`src/rtl/cell3_bist.sv`:
```
// cell3_bist: exhaustive 8-pattern self-test of a 3-input cell against a truth table.
// Each pattern is applied, allowed to settle for SETTLE cycles, then sampled once.
module cell3_bist #(
    parameter int         SETTLE = 10,
    parameter logic [7:0] TT     = 8'hFE
) (
    input  logic       CK,
    input  logic       RN,
    input  logic       start,
    input  logic       ZN,
    output logic       A1,
    output logic       A2,
    output logic       A3,
    output logic       busy,
    output logic       done,
    output logic       pass,
    output logic [3:0] err_cnt,
    output logic [7:0] fail_vec
);
    typedef enum logic [2:0] {IDLE, APPLY, WAIT, SAMPLE, DONE} state_t;
    state_t     r_state;
    logic [2:0] r_idx;
    logic [2:0] r_a;
    logic [7:0] r_cnt;
    logic       r_busy;
    logic       r_done;
    logic       r_pass;
    logic [3:0] r_err;
    logic [7:0] r_fail;
    logic       w_mis;
    logic [3:0] w_err;

    // Case inequality so an undriven or unknown response counts as a failure.
    assign w_mis = (ZN !== TT[r_idx]);
    assign w_err = r_err + {3'b000, w_mis};

    always_ff @(posedge CK) begin
        if (!RN) begin
            r_state <= IDLE;
            r_idx   <= '0;
            r_a     <= '0;
            r_cnt   <= '0;
            r_busy  <= 1'b0;
            r_done  <= 1'b0;
            r_pass  <= 1'b0;
            r_err   <= '0;
            r_fail  <= '0;
        end else begin
            case (r_state)
                IDLE, DONE: begin
                    if (start) begin
                        r_state <= APPLY;
                        r_idx   <= '0;
                        r_a     <= '0;
                        r_busy  <= 1'b1;
                        r_done  <= 1'b0;
                        r_pass  <= 1'b0;
                        r_err   <= '0;
                        r_fail  <= '0;
                    end
                end
                APPLY: begin
                    r_cnt   <= 8'(SETTLE - 1);
                    r_state <= WAIT;
                end
                WAIT: begin
                    if (r_cnt == 8'd0) r_state <= SAMPLE;
                    else r_cnt <= r_cnt - 8'd1;
                end
                SAMPLE: begin
                    r_err <= w_err;
                    if (w_mis) r_fail[r_idx] <= 1'b1;
                    if (r_idx == 3'd7) begin
                        r_state <= DONE;
                        r_a     <= '0;
                        r_busy  <= 1'b0;
                        r_done  <= 1'b1;
                        r_pass  <= (w_err == 4'd0);
                    end else begin
                        r_idx   <= r_idx + 3'd1;
                        r_a     <= r_idx + 3'd1;
                        r_state <= APPLY;
                    end
                end
                default: r_state <= IDLE;
            endcase
        end
    end

    assign {A1, A2, A3} = r_a;
    assign busy         = r_busy;
    assign done         = r_done;
    assign pass         = r_pass;
    assign err_cnt      = r_err;
    assign fail_vec     = r_fail;
endmodule

```
`config.mk`:
```
export PLATFORM = asap7
export DESIGN_NAME = cell3_bist
export DESIGN_NICKNAME = d
export VERILOG_FILES = /design/src/rtl/cell3_bist.sv
export SDC_FILE = /design/constraint.sdc
export NUM_CORES = 1
export LEC_CHECK = 0
export ABC_AREA = 0
export BUFFER_PORTS_ARGS = -buffer_cell BUFx2_ASAP7_75t_R
export CORE_ASPECT_RATIO = 0.9
export CORE_MARGIN = 1
export CORE_UTILIZATION = 40
export CORNER = BC
export DETAILED_ROUTE_END_ITERATION = 16
export PLACE_DENSITY_LB_ADDON = 0.2
export SETUP_SLACK_MARGIN = 2.0
export SLEW_MARGIN = 20
export SYNTH_ARGS = -nofsm -noshare
export SYNTH_HDL_FRONTEND = slang
export SYNTH_SLANG_ARGS = --single-unit
```
`constraint.sdc`:
```
# times in ps, capacitances in fF
create_clock -name CK -period 150 [get_ports CK]
set_input_delay 22.5 -clock CK [delete_from_list [all_inputs] [get_ports CK]]
set_output_delay 22.5 -clock CK [all_outputs]
set_load 5 [all_outputs]
```
# [After elaboration in Yosys (flattened, before gate mapping)]
# Memories as Yosys holds them, arrays and structs flattened. A register that Yosys moved wholly into a read port is not among the register bits.
# Index checks and enable logic that the tools add are counted.
[totals] reg_bits=32 latch_bits=0 ramBits=0 romBits=8 input_bits=4 out_inout_bits=18 word_cells=70 mem_count=1
[classes] add_sub_neg=3 multipliers=0 div=0 magnitude_cmp=2 eq_ne=12 n_shift=0 n_mux=29 bitwise_logic=1 n_reduce_logical=13
[memory_table] name="(no name shown)" words=8 width=1 rd=1 rd_clocked_by_memory_dff=1 wr=0 line="34" source="assign w_mis = (ZN !== TT[r_idx]);"
[ops] operator="$pmux 8 s2" n=2
[ops] operator="$mux 3" n=8
[ops] operator="$mux 8" n=3
[ops] operator="$ne 2x2->1 const B" n=6
[ops] operator="$pmux 3 s2" n=2
[ops] operator="$pmux 3 s4" n=1
[ops] operator="$reduce_and 3->1" n=3
[ops] operator="$logic_not 8->1" n=1
[ops] operator="$or 8x8->8" n=1
[ops] operator="$pmux 4 s2" n=1
[ops] operator="$sub 8x1->8 const B" n=1
[ops] operator="$mux 1" n=7
[ops] operator="$eq 3x2->1 const B" n=2
[ops] operator="$eq 3x3->1 const B" n=2
[ops] operator="$pmux 1 s2" n=3
[ops] operator="$reduce_and 2->1" n=3
[ops] operator="$add 4x1->4" n=1
[ops] operator="$logic_not 4->1" n=1
[ops] operator="$lt 3x4->1 const B" n=1
[ops] operator="$mux 4" n=1
[ops] operator="$reduce_bool 2->1" n=2
[ops] operator="$add 3x1->3 const B" n=1
[ops] operator="$demux 1 s3" n=1
[ops] operator="$eq 3x1->1 const B" n=1
[ops] operator="other kinds (5)" n=5

# [Longest topological paths before layout]
# Gate-level depths: netlist of the first run.
[depth] word_depth=7 depth_mapped=6 ltp_nobuf=4

# [Worst setup path before layout of the first run]
# No wires, ideal clock.
[synth_timing] path_kind="register to register" from="register r_idx[0]" to="register r_idx[0]" setup_time_ps=12.5 arrival_ps=164.0 required_time_ps=137.5 setup_slack_ps=-26.4 path_stages_with_launch=7 n_path_buf=2 period_less_slack_ps=176.4 path_cell_list="DFFHQNx1 BUFx12f OR2x6 OR5x1 BUFx6f OA211x2 AOI211x1"
[synth_via] elab_chain_len=3 word_cells_on_any_way=6 classes_between="add/sub: 1; eq/ne: 2; mux: 2; reduce/logical: 1"
[synth_lines] element="from (decl)" line="22" source="logic [2:0] r_idx;"
[synth_lines] element="from (signal assigned)" line="80" source="r_idx <= r_idx + 3'd1;"
[synth_lines] element="$add 3x1->3 / $eq 3x3->1 (equally long branches)" line="80, 73"
[synth_lines] element="$mux 3 / $ne 2x2->1 (equally long branches)"
[synth_lines] element="$pmux 3 s2 / $reduce_and 3->1 (equally long branches)"
# Parallel ways exist; a longest one is shown, timed or not. The select of a mux whose other input is x is not followed.
# A chain may end at the register's enable or synchronous reset.

# [Worst setup path after layout of the first run]
[layout_timing] from="register r_state[2]" to="register r_idx[0]"
[layout_via] elab_chain_len=4 word_cells_on_any_way=9 classes_between="eq/ne: 4; mux: 1; reduce/logical: 4"
[layout_lines] element="from (decl)" line="21" source="state_t r_state;"
[layout_lines] element="from (signal assigned)" line="39" source="r_state <= IDLE;"
[layout_lines] element="from (signal assigned)" line="52" source="r_state <= APPLY;"
[layout_lines] element="from (signal assigned)" line="64" source="r_state <= WAIT;"
[layout_lines] element="$eq 3x3->1 / $logic_not 3->1 (equally long branches)" line="49" source="case (r_state)"
[layout_lines] element="$reduce_or 2->1" line="49"
[layout_lines] element="$ne 2x2->1 (no line) / $reduce_bool 2->1 (equally long branches)"
[layout_lines] element="$reduce_and 3->1 (no line)"
# Parallel ways exist; a longest one is shown, timed or not.

==> results of run 1 <==
## final cells by class
type / instances / area (um^2) / area share
Clock buffer: 8 / 0.583 / 0.0172
Inverter: 31 / 1.43 / 0.0422
Multi-Input combinational cell: 116 / 14.2 / 0.418
Sequential cell: 33 / 9.68 / 0.286
Tap cell: 54 / 1.57 / 0.0465
Timing Repair Buffer: 72 / 6.46 / 0.191
## power by group through the flow
stage | Combinational (mW) | Sequential, mW | Clock (mW)
5_1_grt | 0.555 | 0.402 | 0.191
3_3_place_gp | 0.483 | 0.414 | 0
3_5_place_dp | 0.490 | 0.415 | 0
4_1_cts | 0.512 | 0.401 | 0.181
2_1_floorplan | 0.362 | 0.419 | 0
6_report | 0.539 | 0.400 | 0.179
## timing repair
action	4_1_cts	5_1_grt
resized for setup	11	5
hold buffers	0	0
setup buffers	3	8
setup endpoints to repair	32	35
pin swaps	8	7
## worst max-delay path by stage
| stage | slack [ps] | start | end | cells after the start |
|---|---|---|---|---|
| 3_5_place_dp | -13 | r_state[0] | fail_vec[3] | 5 |
| 3_3_place_gp | -11 | r_state[0] | fail_vec[0] | 5 |
| 2_1_floorplan | -22 | r_idx[0] | r_idx[0] | 6 |
| 5_1_grt | -13 | r_state[0] | fail_vec[6] | 5 |
| 6_report | -11 | r_state[2] | r_idx[0] | 4 |
| 4_1_cts | -11 | r_state[0] | fail_vec[1] | 5 |
## stage by stage
stage | std cells | power, mW
2_1_floorplan | 192 | 0.781
4_1_cts | 306 | 1.09
6_report | 314 | 1.12
3_5_place_dp | 295 | 0.905
5_1_grt | 314 | 1.15
3_3_place_gp | 295 | 0.897
## sequential cells by signal, summed over array words and instances (netlist names), named ones only
signal and flops:
fail_vec 8, r_cnt 8, err_cnt 4, r_a 3, r_idx 3, r_state 3, busy 1, done 1
pass 1
## worst reg2reg max path, stage by stage, from the launching register on
cell and delay (ps):
DFFHQNx2_ASAP7_75t_R 56, INVx3_ASAP7_75t_R 9, OR5x1_ASAP7_75t_R 42, OA211x2_ASAP7_75t_R 31, AOI211x1_ASAP7_75t_R 11
## cells by family after synthesis
logic type	share of synthesized area
buf+inv	0.107
flops	0.375
xor+xnor	0.0188
compound gates	0.277
simple gates	0.222
## synth_stat cells (4+ instances only)
library cell and count:
OA211x2_ASAP7_75t_R 9, AO21x1_ASAP7_75t_R 7, AND4x1_ASAP7_75t_R 5, OA21x2_ASAP7_75t_R 7, NOR2x1_ASAP7_75t_R 4, AO32x1_ASAP7_75t_R 5, BUFx2_ASAP7_75t_R 7, AND3x1_ASAP7_75t_R 13
INVx1_ASAP7_75t_R 30, NAND2x1_ASAP7_75t_R 11, DFFHQNx1_ASAP7_75t_R 33, OAI22x1_ASAP7_75t_R 4, AND2x2_ASAP7_75t_R 7, AOI211x1_ASAP7_75t_R 6, OR3x1_ASAP7_75t_R 5, AOI21x1_ASAP7_75t_R 4
## routing by layer
metal	up-vias	global-route usage	share of wire
M7	-	0	0
M6	0	0	0
M5	0	0.0178	0.024
M4	17	0.0265	0.096
M3	112	0.141	0.50
M2	1117	0.148	0.38
M1	812	-	-
==> flow_summary.html, run 1 <==
<table>
<tr><th>Metric</th><th>Value</th></tr>
<tr><th colspan="2">CTS</th></tr>
<tr><td>Clk Tree Root Cell</td><td>BUFx2_ASAP7_75t_R</td></tr>
<tr><td>CTS Buffer Depth</td><td>2</td></tr>
<tr><td>H-tree depth</td><td>2</td></tr>
<tr><td>Clock network latency to the later pin of the worst-skew pair</td><td>approximately 36 ps</td></tr>
<tr><td>Clock-pin slew on the worst setup and hold paths</td><td>between 20 and 25 ps</td></tr>
<tr><td>Clock tree from TritonCTS</td><td>done</td></tr>
<tr><td>Clk sinks</td><td>33</td></tr>
<tr><td>Clock buffer count from CTS</td><td>5</td></tr>
<tr><th colspan="2">Synthesis</th></tr>
<tr><td>Proportion of netlist area held by the largest area contributor</td><td>0.375</td></tr>
<tr><td>Flip-flop and latch count after synthesis</td><td>33</td></tr>
<tr><td>Synth unique cells</td><td>35</td></tr>
<tr><td>Synthesis Warnings</td><td>1</td></tr>
<tr><td>Gate count after technology mapping</td><td>approximately 190</td></tr>
<tr><td>Net count after synthesis</td><td>196</td></tr>
<tr><td>Async set or reset register ratio after synthesis</td><td>0</td></tr>
<tr><td>Biggest area contributors in the synthesized netlist</td><td>DFFHQNx1_ASAP7_75t_R (38%), INVx1_ASAP7_75t_R (5.1%), AND3x1_ASAP7_75t_R (4.4%)</td></tr>
<tr><td>Synth area leader</td><td>DFFHQNx1_ASAP7_75t_R</td></tr>
<tr><td>Synthesized cell area</td><td>25.6 um^2</td></tr>
<tr><td>Sequential area share after synthesis</td><td>0.375</td></tr>
<tr><td>Top FF cell, synth</td><td>DFFHQNx1_ASAP7_75t_R</td></tr>
<tr><td>Mean instance size in the synthesized netlist</td><td>0.134 um^2</td></tr>
<tr><th colspan="2">Critical path</th></tr>
<tr><td>Data arrival time at the worst-slack endpoint</td><td>186 ps</td></tr>
<tr><td>Reg-to-reg critical path startpoint</td><td>r_state[2]</td></tr>
<tr><td>Number of buffers and inverters on the critical path</td><td>1</td></tr>
<tr><td>Worst EP required</td><td>174 ps</td></tr>
<tr><td>Largest stage delay on the critical path</td><td>about 56 ps</td></tr>
<tr><td>Critical path start-end classification</td><td>reg2reg</td></tr>
<tr><td>Crit start category</td><td>flip-flop</td></tr>
<tr><td>Depth of the worst register-to-register path</td><td>4</td></tr>
<tr><td>Biggest fanout along the worst timing path</td><td>5</td></tr>
<tr><td>Cells traversed along the worst timing path</td><td>INVx3 -&gt; OR5x1 -&gt; OA211x2 -&gt; AOI211x1</td></tr>
<tr><td>Slack of the worst reg-to-reg path</td><td>-11 ps</td></tr>
<tr><td>Worst flop-to-flop path endpoint</td><td>r_idx[0]</td></tr>
<tr><td>Worst path top cell family by delay</td><td>flip-flops</td></tr>
<tr><td>Max stage delay cell, worst path</td><td>DFFHQNx2_ASAP7_75t_R</td></tr>
<tr><td>Worst Setup End Kind</td><td>flip-flop</td></tr>
<tr><th colspan="2">Route</th></tr>
<tr><td>Number of violations reported at the end of detailed-routing iteration 0</td><td>71</td></tr>
<tr><td>Via count</td><td>2058</td></tr>
<tr><td>Drt pass-1 iters</td><td>4</td></tr>
<tr><td>Detailed-route vias per instance</td><td>6.55</td></tr>
<tr><td>Routed M2 length</td><td>210 um</td></tr>
<tr><td>Drt drc</td><td>0</td></tr>
<tr><td>Routed wl M4</td><td>53 um</td></tr>
<tr><td>Post-Route WL</td><td>552 um</td></tr>
<tr><td>Average detailed-routed wire length per instance</td><td>roughly 1.8 um</td></tr>
<tr><td>Routed M3 length</td><td>~280 um</td></tr>
<tr><td>Routed Antenna Nets</td><td>0</td></tr>
<tr><th colspan="2">Final layout</th></tr>
<tr><td>Area of all placed cells without fillers</td><td>about 34 um^2</td></tr>
<tr><td>Most common cell after layout, fill and taps aside</td><td>BUFx3_ASAP7_75t_R</td></tr>
<tr><td>Most frequent cells in the layout</td><td>BUFx3_ASAP7_75t_R (45), DFFHQNx1_ASAP7_75t_R (29), INVx1_ASAP7_75t_R (27), BUFx2_ASAP7_75t_R (27), AND3x1_ASAP7_75t_R (11)</td></tr>
<tr><td>Layout cell share with drive strength beyond 1</td><td>0.527</td></tr>
<tr><td>Antenna cell count</td><td>0</td></tr>
<tr><td>Nets</td><td>263</td></tr>
<tr><td>Layout fillers</td><td>318</td></tr>
<tr><td>Area delta synth-&gt;final</td><td>32.1%</td></tr>
<tr><td>Final Core Density</td><td>0.555</td></tr>
<tr><th colspan="2">Floorplanning</th></tr>
<tr><td>Chip width</td><td>10.4 um</td></tr>
<tr><td>Effective utilization at floorplan</td><td>0.420</td></tr>
<tr><td>Number of standard-cell rows in the floorplan</td><td>27</td></tr>
<tr><td>Area of the core</td><td>61.0 um^2</td></tr>
<tr><td>Die area</td><td>100 um^2</td></tr>
<tr><td>Vertical extent of the die</td><td>roughly 9.6 um</td></tr>
<tr><td>IO Count</td><td>22</td></tr>
<tr><th colspan="2">Timing</th></tr>
<tr><td>Slew at the pin closest to its max-slew limit</td><td>about 65 ps</td></tr>
<tr><td>Smallest hold slack</td><td>21.7 ps</td></tr>
<tr><td>Final worst path period share</td><td>1.08</td></tr>
<tr><td>Clock Skews</td><td>~2.7 ps</td></tr>
<tr><td>Fin worst setup slack</td><td>-11.5 ps</td></tr>
<tr><td>Time the final worst path needs with I/O delays and setup</td><td>161 ps</td></tr>
<tr><td>Max-slew violations</td><td>0</td></tr>
<tr><td>Final hold viol count</td><td>0</td></tr>
<tr><td>Unrepaired setup endpoints after global routing</td><td>yes</td></tr>
<tr><td>Aggregate negative setup slack</td><td>-178 ps</td></tr>
<tr><td>Fmax</td><td>a little over 6 GHz</td></tr>
<tr><td>Worst-case headroom to the max-slew limit</td><td>0.796</td></tr>
<tr><td>Final Setup Violations</td><td>28</td></tr>
<tr><th colspan="2">Placement</th></tr>
<tr><td>Placed cell area</td><td>31.7 um^2</td></tr>
<tr><td>DP Worst Slack</td><td>-13.5 ps</td></tr>
<tr><td>RD Place Congestion</td><td>between 0.5 and 0.6</td></tr>
<tr><td>Total half-perimeter wirelength after legalization and detailed placement</td><td>418 um</td></tr>
<tr><td>Count of buffers inserted at the top-level ports</td><td>21</td></tr>
<tr><th colspan="2">Hold path</th></tr>
<tr><td>Start point of the worst hold path</td><td>RN</td></tr>
<tr><td>Worst Hold End</td><td>err_cnt[3]</td></tr>
<tr><td>Min-Delay Path Depth</td><td>3</td></tr>
<tr><td>Class of the tightest hold or removal check</td><td>in2reg</td></tr>
<tr><th colspan="2">Pwr</th></tr>
<tr><td>Internal power of the cells</td><td>0.717 mW</td></tr>
<tr><td>Max rail drop VDD</td><td>~0.0065 V</td></tr>
<tr><td>Logic pwr share</td><td>0.482</td></tr>
<tr><td>Switching part of the total</td><td>0.358</td></tr>
<tr><td>P_leak</td><td>between 20 and 25 nW</td></tr>
<tr><td>Power share of the sequential group</td><td>0.358</td></tr>
<tr><td>Areal power density over the cells</td><td>33000 mW/mm^2</td></tr>
<tr><td>Portion of total power attributed to the clock network</td><td>0.160</td></tr>
<tr><td>Net switching power of the design</td><td>0.401 mW</td></tr>
<tr><th colspan="2">GRT</th></tr>
<tr><td>Global-route total usage across every layer</td><td>0.0688</td></tr>
<tr><td>First-pass GRT wire length</td><td>882 um</td></tr>
<tr><td>Via count of the first global-routing pass</td><td>slightly below 2k</td></tr>
<tr><td>Pin count of the biggest net entering global routing</td><td>11</td></tr>
<tr><td>Sum of overflow across all layers after global routing</td><td>0</td></tr>
<tr><th colspan="2">Outcome</th></tr>
<tr><td>Result of the run</td><td>finished with violations</td></tr>
<tr><td>Violated checks</td><td>setup timing</td></tr>
<tr><th colspan="2">Job</th></tr>
<tr><td>Maxcap violations</td><td>0</td></tr>
</table>
No activity file was read; power rests on OpenSTA's default activity.
==> inputs of run 2 (changes only) <==
--- a/config.mk
+++ b/config.mk
@@ -9,7 +9,7 @@
 export BUFFER_PORTS_ARGS = -buffer_cell BUFx2_ASAP7_75t_R
 export CORE_ASPECT_RATIO = 0.9
 export CORE_MARGIN = 1
-export CORE_UTILIZATION = 40
+export CORE_UTILIZATION = 53
 export CORNER = BC
 export DETAILED_ROUTE_END_ITERATION = 16
 export PLACE_DENSITY_LB_ADDON = 0.2
==> run 2 against run 1 <==
Net effect:
- the run still ends with setup timing unresolved
- critical path type unchanged
- highest routed layer unchanged
- flip-flop and latch count is the same
- worst setup slack improved by 0.37 ps
- die area down 20%
- via count is 0.92% higher
- global-route usage increased by 0.79 points
- largest cell class unchanged
- total power up 7.4%
- clock power increased by 22%
==> flow_summary.html, run 2 (synthesis results as in run 1) <==
<table>
<tr><th>Metric</th><th>Value</th></tr>
<tr><th colspan="2">Floorplanning</th></tr>
<tr><td>Chip width</td><td>9.33 um (was 10.4 um)</td></tr>
<tr><td>Vertical extent of the die</td><td>8.60 um (was 9.60 um)</td></tr>
<tr><td>Effective utilization at floorplan</td><td>0.543 (was 0.420)</td></tr>
<tr><td>Number of standard-cell rows in the floorplan</td><td>24 (was 27)</td></tr>
<tr><td>IO Count</td><td>22 (unchanged)</td></tr>
<tr><td>Die area</td><td>80.2 um^2 (was 100 um^2)</td></tr>
<tr><td>Area of the core</td><td>47.2 um^2 (was 61.0 um^2)</td></tr>
<tr><th colspan="2">Final layout</th></tr>
<tr><td>Area of all placed cells without fillers</td><td>34.7 um^2 (was 33.9 um^2)</td></tr>
<tr><td>Antenna cell count</td><td>0 (unchanged)</td></tr>
<tr><td>Nets</td><td>269 (was 263)</td></tr>
<tr><td>Area delta synth-&gt;final</td><td>35.5% (was 32.1%)</td></tr>
<tr><td>Most frequent cells in the layout</td><td>BUFx3_ASAP7_75t_R (46), DFFHQNx1_ASAP7_75t_R (30), INVx1_ASAP7_75t_R (27), BUFx2_ASAP7_75t_R (27), AND3x1_ASAP7_75t_R (11) (was BUFx3_ASAP7_75t_R (45), DFFHQNx1_ASAP7_75t_R (29), INVx1_ASAP7_75t_R (27), BUFx2_ASAP7_75t_R (27), AND3x1_ASAP7_75t_R (11))</td></tr>
<tr><td>Most common cell after layout, fill and taps aside</td><td>BUFx3_ASAP7_75t_R (unchanged)</td></tr>
<tr><td>Layout fillers</td><td>225 (was 318)</td></tr>
<tr><td>Layout cell share with drive strength beyond 1</td><td>0.534 (was 0.527)</td></tr>
<tr><th colspan="2">CTS</th></tr>
<tr><td>H-tree depth</td><td>2 (unchanged)</td></tr>
<tr><td>Clock buffer count from CTS</td><td>5 (unchanged)</td></tr>
<tr><td>Clock-pin slew on the worst setup and hold paths</td><td>26 ps (was 22 ps)</td></tr>
<tr><td>Clock network latency to the later pin of the worst-skew pair</td><td>39 ps (was 36 ps)</td></tr>
<tr><td>CTS Buffer Depth</td><td>2 (unchanged)</td></tr>
<tr><td>Clk sinks</td><td>33 (unchanged)</td></tr>
<tr><td>Clk Tree Root Cell</td><td>BUFx2_ASAP7_75t_R (unchanged)</td></tr>
<tr><td>Clock tree from TritonCTS</td><td>done (unchanged)</td></tr>
<tr><th colspan="2">Critical path</th></tr>
<tr><td>Slack of the worst reg-to-reg path</td><td>-11 ps (about the same)</td></tr>
<tr><td>Data arrival time at the worst-slack endpoint</td><td>187 ps (was 186 ps)</td></tr>
<tr><td>Max stage delay cell, worst path</td><td>DFFHQNx2_ASAP7_75t_R (unchanged)</td></tr>
<tr><td>Cells traversed along the worst timing path</td><td>BUFx6f -&gt; OR3x1 -&gt; OR4x2 -&gt; OAI22x1 (was INVx3 -&gt; OR5x1 -&gt; OA211x2 -&gt; AOI211x1)</td></tr>
<tr><td>Largest stage delay on the critical path</td><td>50 ps (was 56 ps)</td></tr>
<tr><td>Worst path top cell family by delay</td><td>simple AND/OR/NAND/NOR gates (was flip-flops)</td></tr>
<tr><td>Worst EP required</td><td>176 ps (was 174 ps)</td></tr>
<tr><td>Critical path start-end classification</td><td>reg2reg (unchanged)</td></tr>
<tr><td>Crit start category</td><td>flip-flop (unchanged)</td></tr>
<tr><td>Number of buffers and inverters on the critical path</td><td>1 (unchanged)</td></tr>
<tr><td>Worst Setup End Kind</td><td>flip-flop (unchanged)</td></tr>
<tr><td>Biggest fanout along the worst timing path</td><td>6 (was 5)</td></tr>
<tr><th colspan="2">Pwr</th></tr>
<tr><td>Areal power density over the cells</td><td>34500 mW/mm^2 (was 33000 mW/mm^2)</td></tr>
<tr><td>Max rail drop VDD</td><td>0.00634 V (was 0.00651 V)</td></tr>
<tr><td>Total design power</td><td>1.20 mW (was 1.12 mW)</td></tr>
<tr><td>P_leak</td><td>25.6 nW (was 24.7 nW)</td></tr>
<tr><th colspan="2">Timing</th></tr>
<tr><td>Time the final worst path needs with I/O delays and setup</td><td>161 ps (about the same)</td></tr>
<tr><td>Final Setup Violations</td><td>25 (was 28)</td></tr>
<tr><td>Fin worst setup slack</td><td>-11.1 ps (was -11.5 ps)</td></tr>
<tr><td>Aggregate negative setup slack</td><td>-147 ps (was -178 ps)</td></tr>
<tr><td>Smallest hold slack</td><td>19.8 ps (was 21.7 ps)</td></tr>
<tr><td>Fmax</td><td>6.21 GHz (was 6.19 GHz)</td></tr>
<tr><td>Final worst path period share</td><td>1.07 (was 1.08)</td></tr>
<tr><td>Max-slew violations</td><td>0 (unchanged)</td></tr>
<tr><td>Clock Skews</td><td>4.52 ps (was 2.72 ps)</td></tr>
<tr><td>Slew at the pin closest to its max-slew limit</td><td>61.6 ps (was 65.3 ps)</td></tr>
<tr><td>Final hold viol count</td><td>0 (unchanged)</td></tr>
<tr><td>Worst-case headroom to the max-slew limit</td><td>0.807 (was 0.796)</td></tr>
<tr><td>Unrepaired setup endpoints after global routing</td><td>yes (unchanged)</td></tr>
<tr><th colspan="2">Route</th></tr>
<tr><td>Number of violations reported at the end of detailed-routing iteration 0</td><td>30 (was 71)</td></tr>
<tr><td>Drt drc</td><td>0 (unchanged)</td></tr>
<tr><td>Detailed-route vias per instance</td><td>6.61 (was 6.55)</td></tr>
<tr><td>Routed wl M4</td><td>52 um (was 53 um)</td></tr>
<tr><td>Routed M2 length</td><td>201 um (was 210 um)</td></tr>
<tr><td>Via count</td><td>2077 (was 2058)</td></tr>
<tr><td>Routed M3 length</td><td>274 um (was 275 um)</td></tr>
<tr><td>Average detailed-routed wire length per instance</td><td>1.71 um (was 1.76 um)</td></tr>
<tr><td>Routed Antenna Nets</td><td>0 (unchanged)</td></tr>
<tr><td>Drt pass-1 iters</td><td>2 (was 4)</td></tr>
<tr><td>Post-Route WL</td><td>538 um (was 552 um)</td></tr>
<tr><th colspan="2">GRT</th></tr>
<tr><td>Global-route total usage across every layer</td><td>0.0767 (was 0.0688)</td></tr>
<tr><td>Sum of overflow across all layers after global routing</td><td>0 (unchanged)</td></tr>
<tr><td>Via count of the first global-routing pass</td><td>1792 (was 1944)</td></tr>
<tr><td>Pin count of the biggest net entering global routing</td><td>12 (was 11)</td></tr>
<tr><td>First-pass GRT wire length</td><td>794 um (was 882 um)</td></tr>
<tr><th colspan="2">Placement</th></tr>
<tr><td>Count of buffers inserted at the top-level ports</td><td>21 (unchanged)</td></tr>
<tr><td>Total half-perimeter wirelength after legalization and detailed placement</td><td>386 um (was 418 um)</td></tr>
<tr><td>Placed cell area</td><td>31.5 um^2 (was 31.7 um^2)</td></tr>
<tr><td>RD Place Congestion</td><td>0.530 (was 0.539)</td></tr>
<tr><th colspan="2">Outcome</th></tr>
<tr><td>Result of the run</td><td>finished with violations (unchanged)</td></tr>
<tr><td>Violated checks</td><td>setup timing (unchanged)</td></tr>
<tr><th colspan="2">Job</th></tr>
<tr><td>Maxcap violations</td><td>0 (unchanged)</td></tr>
<tr><th colspan="2">Hold path</th></tr>
<tr><td>Class of the tightest hold or removal check</td><td>in2reg (unchanged)</td></tr>
</table>
## run 2: path summary, 6_finish.rpt
kind,from,endpoint,cells after the start
worst max-delay path,r_state[0],fail_vec[5],4
worst min-delay path,RN,r_state[0],3
worst max register to register,r_state[0],fail_vec[5],4
worst min register to register,fail_vec[4],fail_vec[4],1
## run 2: final cells by class
class	count	area, um^2	area share
Tap cell	48	1.40	0.0403
Sequential cell	33	9.67	0.278
Clock buffer	7	0.671	0.0193
Multi-Input combinational cell	117	14.4	0.415
Inverter	31	1.43	0.0411
Clock inverter	1	0.0729	0.00210
Timing Repair Buffer	77	7.10	0.204
## run 2: power by group
part	switching, mW	leakage (nW)	internal, mW
logic	0.280	19.6	0.303
clock network	0.116	0.538	0.102
registers	0.0223	5.55	0.378
total	0.418	25.6	0.783
## run 2: tightest hold or removal path: stages
cell and delay (ps):
BUFx2_ASAP7_75t_R 15, BUFx3_ASAP7_75t_R 19, AND3x1_ASAP7_75t_R 13
## run 2: layer usage
layer  track usage  vias to the layer above  share of wire
M7               0                        -              0
M6               0                        0              0
M5          0.0204                        0          0.017
M4          0.0291                       16          0.097
M3           0.151                      119           0.51
M2           0.172                     1117           0.37
M1               -                      825              -
## run 2: per-stage QoR
stage	setup WS, ps	util	cells
2_1_floorplan	-21.5	-	192
3_3_place_gp	-11.4	0.667	287
3_5_place_dp	-15.0	0.667	287
4_1_cts	-13.8	0.699	298
5_1_grt	-13.9	0.735	314
6_report	-11.1	0.735	314
## run 2: what timing repair did
item	4_1_cts	5_1_grt
setup buffers	3	14
hold buffers	0	0
gates resized for setup	12	7
setup endpoints to repair	32	32
pin swaps	13	14
gates cloned	0	2
==> inputs of run 3 (changes only) <==
==> constraint.sdc (replaced) <==
# times in ps, capacitances in fF
create_clock -name CK -period 140 [get_ports CK]
set_input_delay 21 -clock CK [delete_from_list [all_inputs] [get_ports CK]]
set_output_delay 21 -clock CK [all_outputs]
set_load 5 [all_outputs]
==> run 3 against run 2 <==
Net effect:
- the run still ends with setup timing unresolved
- flip-flop and latch count unchanged
- sequential power up 6.8%
- first-iteration DRC count rose by 70%
- critical endpoint is now r_cnt[2]
- largest power group unchanged
- final area down 1.3%
- fmax rose by 1.4%
- global-route usage rose by 0.52 points
- wire length fell by 3.3%
- worst setup slack worse by 7.8 ps
==> flow_summary.html, run 3 (synthesis results as in run 1) <==
<table>
<tr><th>Metric</th><th>Value</th></tr>
<tr><th colspan="2">Route</th></tr>
<tr><td>Post-Route WL</td><td>520 um (was 538 um)</td></tr>
<tr><td>Routed Antenna Nets</td><td>0 (unchanged)</td></tr>
<tr><td>Number of violations reported at the end of detailed-routing iteration 0</td><td>51 (was 30)</td></tr>
<tr><td>Drt drc</td><td>0 (unchanged)</td></tr>
<tr><td>Detailed-route vias per instance</td><td>6.70 (was 6.61)</td></tr>
<tr><td>Average detailed-routed wire length per instance</td><td>1.67 um (was 1.71 um)</td></tr>
<tr><td>Drt pass-1 iters</td><td>4 (was 2)</td></tr>
<tr><td>Via count</td><td>2091 (was 2077)</td></tr>
<tr><th colspan="2">Pwr</th></tr>
<tr><td>Areal power density over the cells</td><td>37000 mW/mm^2 (was 34500 mW/mm^2)</td></tr>
<tr><td>Max rail drop VDD</td><td>0.00945 V (was 0.00634 V)</td></tr>
<tr><td>P_leak</td><td>25.5 nW (was 25.6 nW)</td></tr>
<tr><th colspan="2">Floorplanning</th></tr>
<tr><td>Die area</td><td>80.2 um^2 (unchanged)</td></tr>
<tr><td>Chip width</td><td>9.33 um (unchanged)</td></tr>
<tr><td>Area of the core</td><td>47.2 um^2 (unchanged)</td></tr>
<tr><td>IO Count</td><td>22 (unchanged)</td></tr>
<tr><td>Vertical extent of the die</td><td>8.60 um (unchanged)</td></tr>
<tr><td>Effective utilization at floorplan</td><td>0.543 (unchanged)</td></tr>
<tr><td>Number of standard-cell rows in the floorplan</td><td>24 (unchanged)</td></tr>
<tr><th colspan="2">Timing</th></tr>
<tr><td>Worst-case headroom to the max-slew limit</td><td>0.802 (was 0.807)</td></tr>
<tr><td>Unrepaired setup endpoints after global routing</td><td>yes (unchanged)</td></tr>
<tr><td>Slew at the pin closest to its max-slew limit</td><td>63.2 ps (was 61.6 ps)</td></tr>
<tr><td>Clock Skews</td><td>2.65 ps (was 4.52 ps)</td></tr>
<tr><td>Fin worst setup slack</td><td>-19.0 ps (was -11.1 ps)</td></tr>
<tr><td>Final Setup Violations</td><td>32 (was 25)</td></tr>
<tr><td>Final worst path period share</td><td>1.14 (was 1.07)</td></tr>
<tr><td>Max-slew violations</td><td>0 (unchanged)</td></tr>
<tr><td>Smallest hold slack</td><td>9.14 ps (was 19.8 ps)</td></tr>
<tr><td>Fmax</td><td>6.29 GHz (was 6.21 GHz)</td></tr>
<tr><td>Final hold viol count</td><td>0 (unchanged)</td></tr>
<tr><td>Time the final worst path needs with I/O delays and setup</td><td>159 ps (was 161 ps)</td></tr>
<tr><th colspan="2">Critical path</th></tr>
<tr><td>Critical path capture point</td><td>r_cnt[2] (was fail_vec[5])</td></tr>
<tr><td>Worst flop-to-flop path endpoint</td><td>r_cnt[2] (was fail_vec[5])</td></tr>
<tr><td>Depth of the worst register-to-register path</td><td>6 (was 4)</td></tr>
<tr><td>Critical path start-end classification</td><td>reg2reg (unchanged)</td></tr>
<tr><td>Cells traversed along the worst timing path</td><td>BUFx3 -&gt; NAND2x2 -&gt; BUFx3 -&gt; OR4x1 -&gt; OA31x2 -&gt; AOI21x1 (was BUFx6f -&gt; OR3x1 -&gt; OR4x2 -&gt; OAI22x1)</td></tr>
<tr><td>Most common cell on crit path</td><td>BUFx3_ASAP7_75t_R</td></tr>
<tr><td>Worst Setup End Kind</td><td>flip-flop (unchanged)</td></tr>
<tr><td>Largest stage delay on the critical path</td><td>49 ps (was 50 ps)</td></tr>
<tr><td>Data arrival time at the worst-slack endpoint</td><td>185 ps (was 187 ps)</td></tr>
<tr><td>Crit start category</td><td>flip-flop (unchanged)</td></tr>
<tr><td>Max stage delay cell, worst path</td><td>DFFHQNx2_ASAP7_75t_R (unchanged)</td></tr>
<tr><td>Worst EP required</td><td>166 ps (was 176 ps)</td></tr>
<tr><td>Launch point of the critical path</td><td>r_state[0] (unchanged)</td></tr>
<tr><td>Biggest fanout along the worst timing path</td><td>3 (was 6)</td></tr>
<tr><td>Reg-to-reg critical path startpoint</td><td>r_state[0] (unchanged)</td></tr>
<tr><td>Slack of the worst reg-to-reg path</td><td>-19 ps (was -11 ps)</td></tr>
<tr><th colspan="2">GRT</th></tr>
<tr><td>Pin count of the biggest net entering global routing</td><td>11 (was 12)</td></tr>
<tr><td>Global-route total usage across every layer</td><td>0.0819 (was 0.0767)</td></tr>
<tr><td>Sum of overflow across all layers after global routing</td><td>0 (unchanged)</td></tr>
<tr><td>Via count of the first global-routing pass</td><td>1893 (was 1792)</td></tr>
<tr><td>First-pass GRT wire length</td><td>853 um (was 794 um)</td></tr>
<tr><th colspan="2">Final layout</th></tr>
<tr><td>Antenna cell count</td><td>0 (unchanged)</td></tr>
<tr><td>Area delta synth-&gt;final</td><td>33.8% (was 35.5%)</td></tr>
<tr><td>Layout cell share with drive strength beyond 1</td><td>0.527 (was 0.534)</td></tr>
<tr><td>Most common cell after layout, fill and taps aside</td><td>BUFx3_ASAP7_75t_R (unchanged)</td></tr>
<tr><td>Nets</td><td>267 (was 269)</td></tr>
<tr><td>Most frequent cells in the layout</td><td>BUFx3_ASAP7_75t_R (50), DFFHQNx1_ASAP7_75t_R (31), INVx1_ASAP7_75t_R (27) (was BUFx3_ASAP7_75t_R (46), DFFHQNx1_ASAP7_75t_R (30), INVx1_ASAP7_75t_R (27), BUFx2_ASAP7_75t_R (27), AND3x1_ASAP7_75t_R (11))</td></tr>
<tr><td>Area of all placed cells without fillers</td><td>34.3 um^2 (was 34.7 um^2)</td></tr>
<tr><th colspan="2">CTS</th></tr>
<tr><td>Clock-pin slew on the worst setup and hold paths</td><td>23 ps (was 26 ps)</td></tr>
<tr><td>CTS Buffer Depth</td><td>2 (unchanged)</td></tr>
<tr><td>Clock network latency to the later pin of the worst-skew pair</td><td>38 ps (was 39 ps)</td></tr>
<tr><td>Clk Tree Root Cell</td><td>BUFx2_ASAP7_75t_R (unchanged)</td></tr>
<tr><td>H-tree depth</td><td>2 (unchanged)</td></tr>
<tr><td>Hold-fix buffers, CTS</td><td>0 (unchanged)</td></tr>
<tr><td>Clock tree from TritonCTS</td><td>done (unchanged)</td></tr>
<tr><td>Clk sinks</td><td>33 (unchanged)</td></tr>
<tr><td>Clock buffer count from CTS</td><td>5 (unchanged)</td></tr>
<tr><th colspan="2">Outcome</th></tr>
<tr><td>Result of the run</td><td>finished with violations (unchanged)</td></tr>
<tr><td>Violated checks</td><td>setup timing (unchanged)</td></tr>
<tr><th colspan="2">Hold path</th></tr>
<tr><td>Class of the tightest hold or removal check</td><td>in2reg (unchanged)</td></tr>
<tr><th colspan="2">Job</th></tr>
<tr><td>Maxcap violations</td><td>0 (unchanged)</td></tr>
<tr><th colspan="2">Placement</th></tr>
<tr><td>Placed cell area</td><td>31.9 um^2 (was 31.5 um^2)</td></tr>
<tr><td>Count of buffers inserted at the top-level ports</td><td>21 (unchanged)</td></tr>
<tr><td>Total half-perimeter wirelength after legalization and detailed placement</td><td>385 um (was 386 um)</td></tr>
<tr><td>RD Place Congestion</td><td>0.523 (was 0.530)</td></tr>
</table>
[run 3: metrics by stage]
step           setup WS (ps)   util  std cells  power [mW]  setup TNS [ps]
2_1_floorplan          -31.4      -        192       0.848            -378
3_3_place_gp           -19.0  0.675        290       0.977            -431
3_5_place_dp           -20.1  0.675        290       0.987            -466
4_1_cts                -18.5  0.715        307        1.25            -395
5_1_grt                -22.1  0.726        312        1.30            -509
6_report               -19.0  0.726        312        1.27            -408
[run 3: worst min path at each step]
| stage | slack (ps) | startpoint | cells after the start | end |
|---|---|---|---|---|
| 2_1_floorplan | 29 | start | 2 | r_state[2] |
| 3_3_place_gp | 35 | fail_vec[4] | 1 | fail_vec[4] |
| 3_5_place_dp | 36 | fail_vec[7] | 1 | fail_vec[7] |
| 4_1_cts | 8 | start | 3 | r_state[2] |
| 5_1_grt | 7 | start | 3 | r_state[2] |
| 6_report | 9 | start | 3 | r_state[2] |
[run 3: power by group]
part | switching [mW] | total [mW] | internal (mW)
clock network | 0.126 | 0.256 | 0.130
logic | 0.291 | 0.588 | 0.297
registers | 0.0226 | 0.427 | 0.405
total | 0.439 | 1.27 | 0.832
[run 3: cell type report]
type | instances | area, um^2
Multi-Input combinational cell | 116 | 14.1
Fill cell | 221 | 12.9
Sequential cell | 33 | 9.65
Timing Repair Buffer | 76 | 6.93
Inverter | 31 | 1.44
Tap cell | 48 | 1.40
Clock buffer | 8 | 0.831
[run 3: timing repair]
item,4_1_cts,5_1_grt
cloned,0,0
gates resized for setup,10,5
pin swaps,12,5
setup buffers,9,5
endpoints found under the setup margin,35,36
[run 3: metal layers]
metal  track usage  up-vias  share of wire  routed length (um)
M1               -      821              -                   -
M2           0.199     1106           0.39                 201
M3           0.149      149           0.47                 244
M4          0.0327       15           0.13                  66
M5          0.0194        0          0.015                   8
M6               0        0              0                   0
M7               0        -              0                   0
[run 3: critical path, delay by kind of cell, from the launching register on]
| kind | cells | cell delay (ps) |
|---|---|---|
| compound gates | 2 | 29 |
| buf+inv | 2 | 34 |
| flops | 1 | 49 |
| simple gates | 2 | 34 |
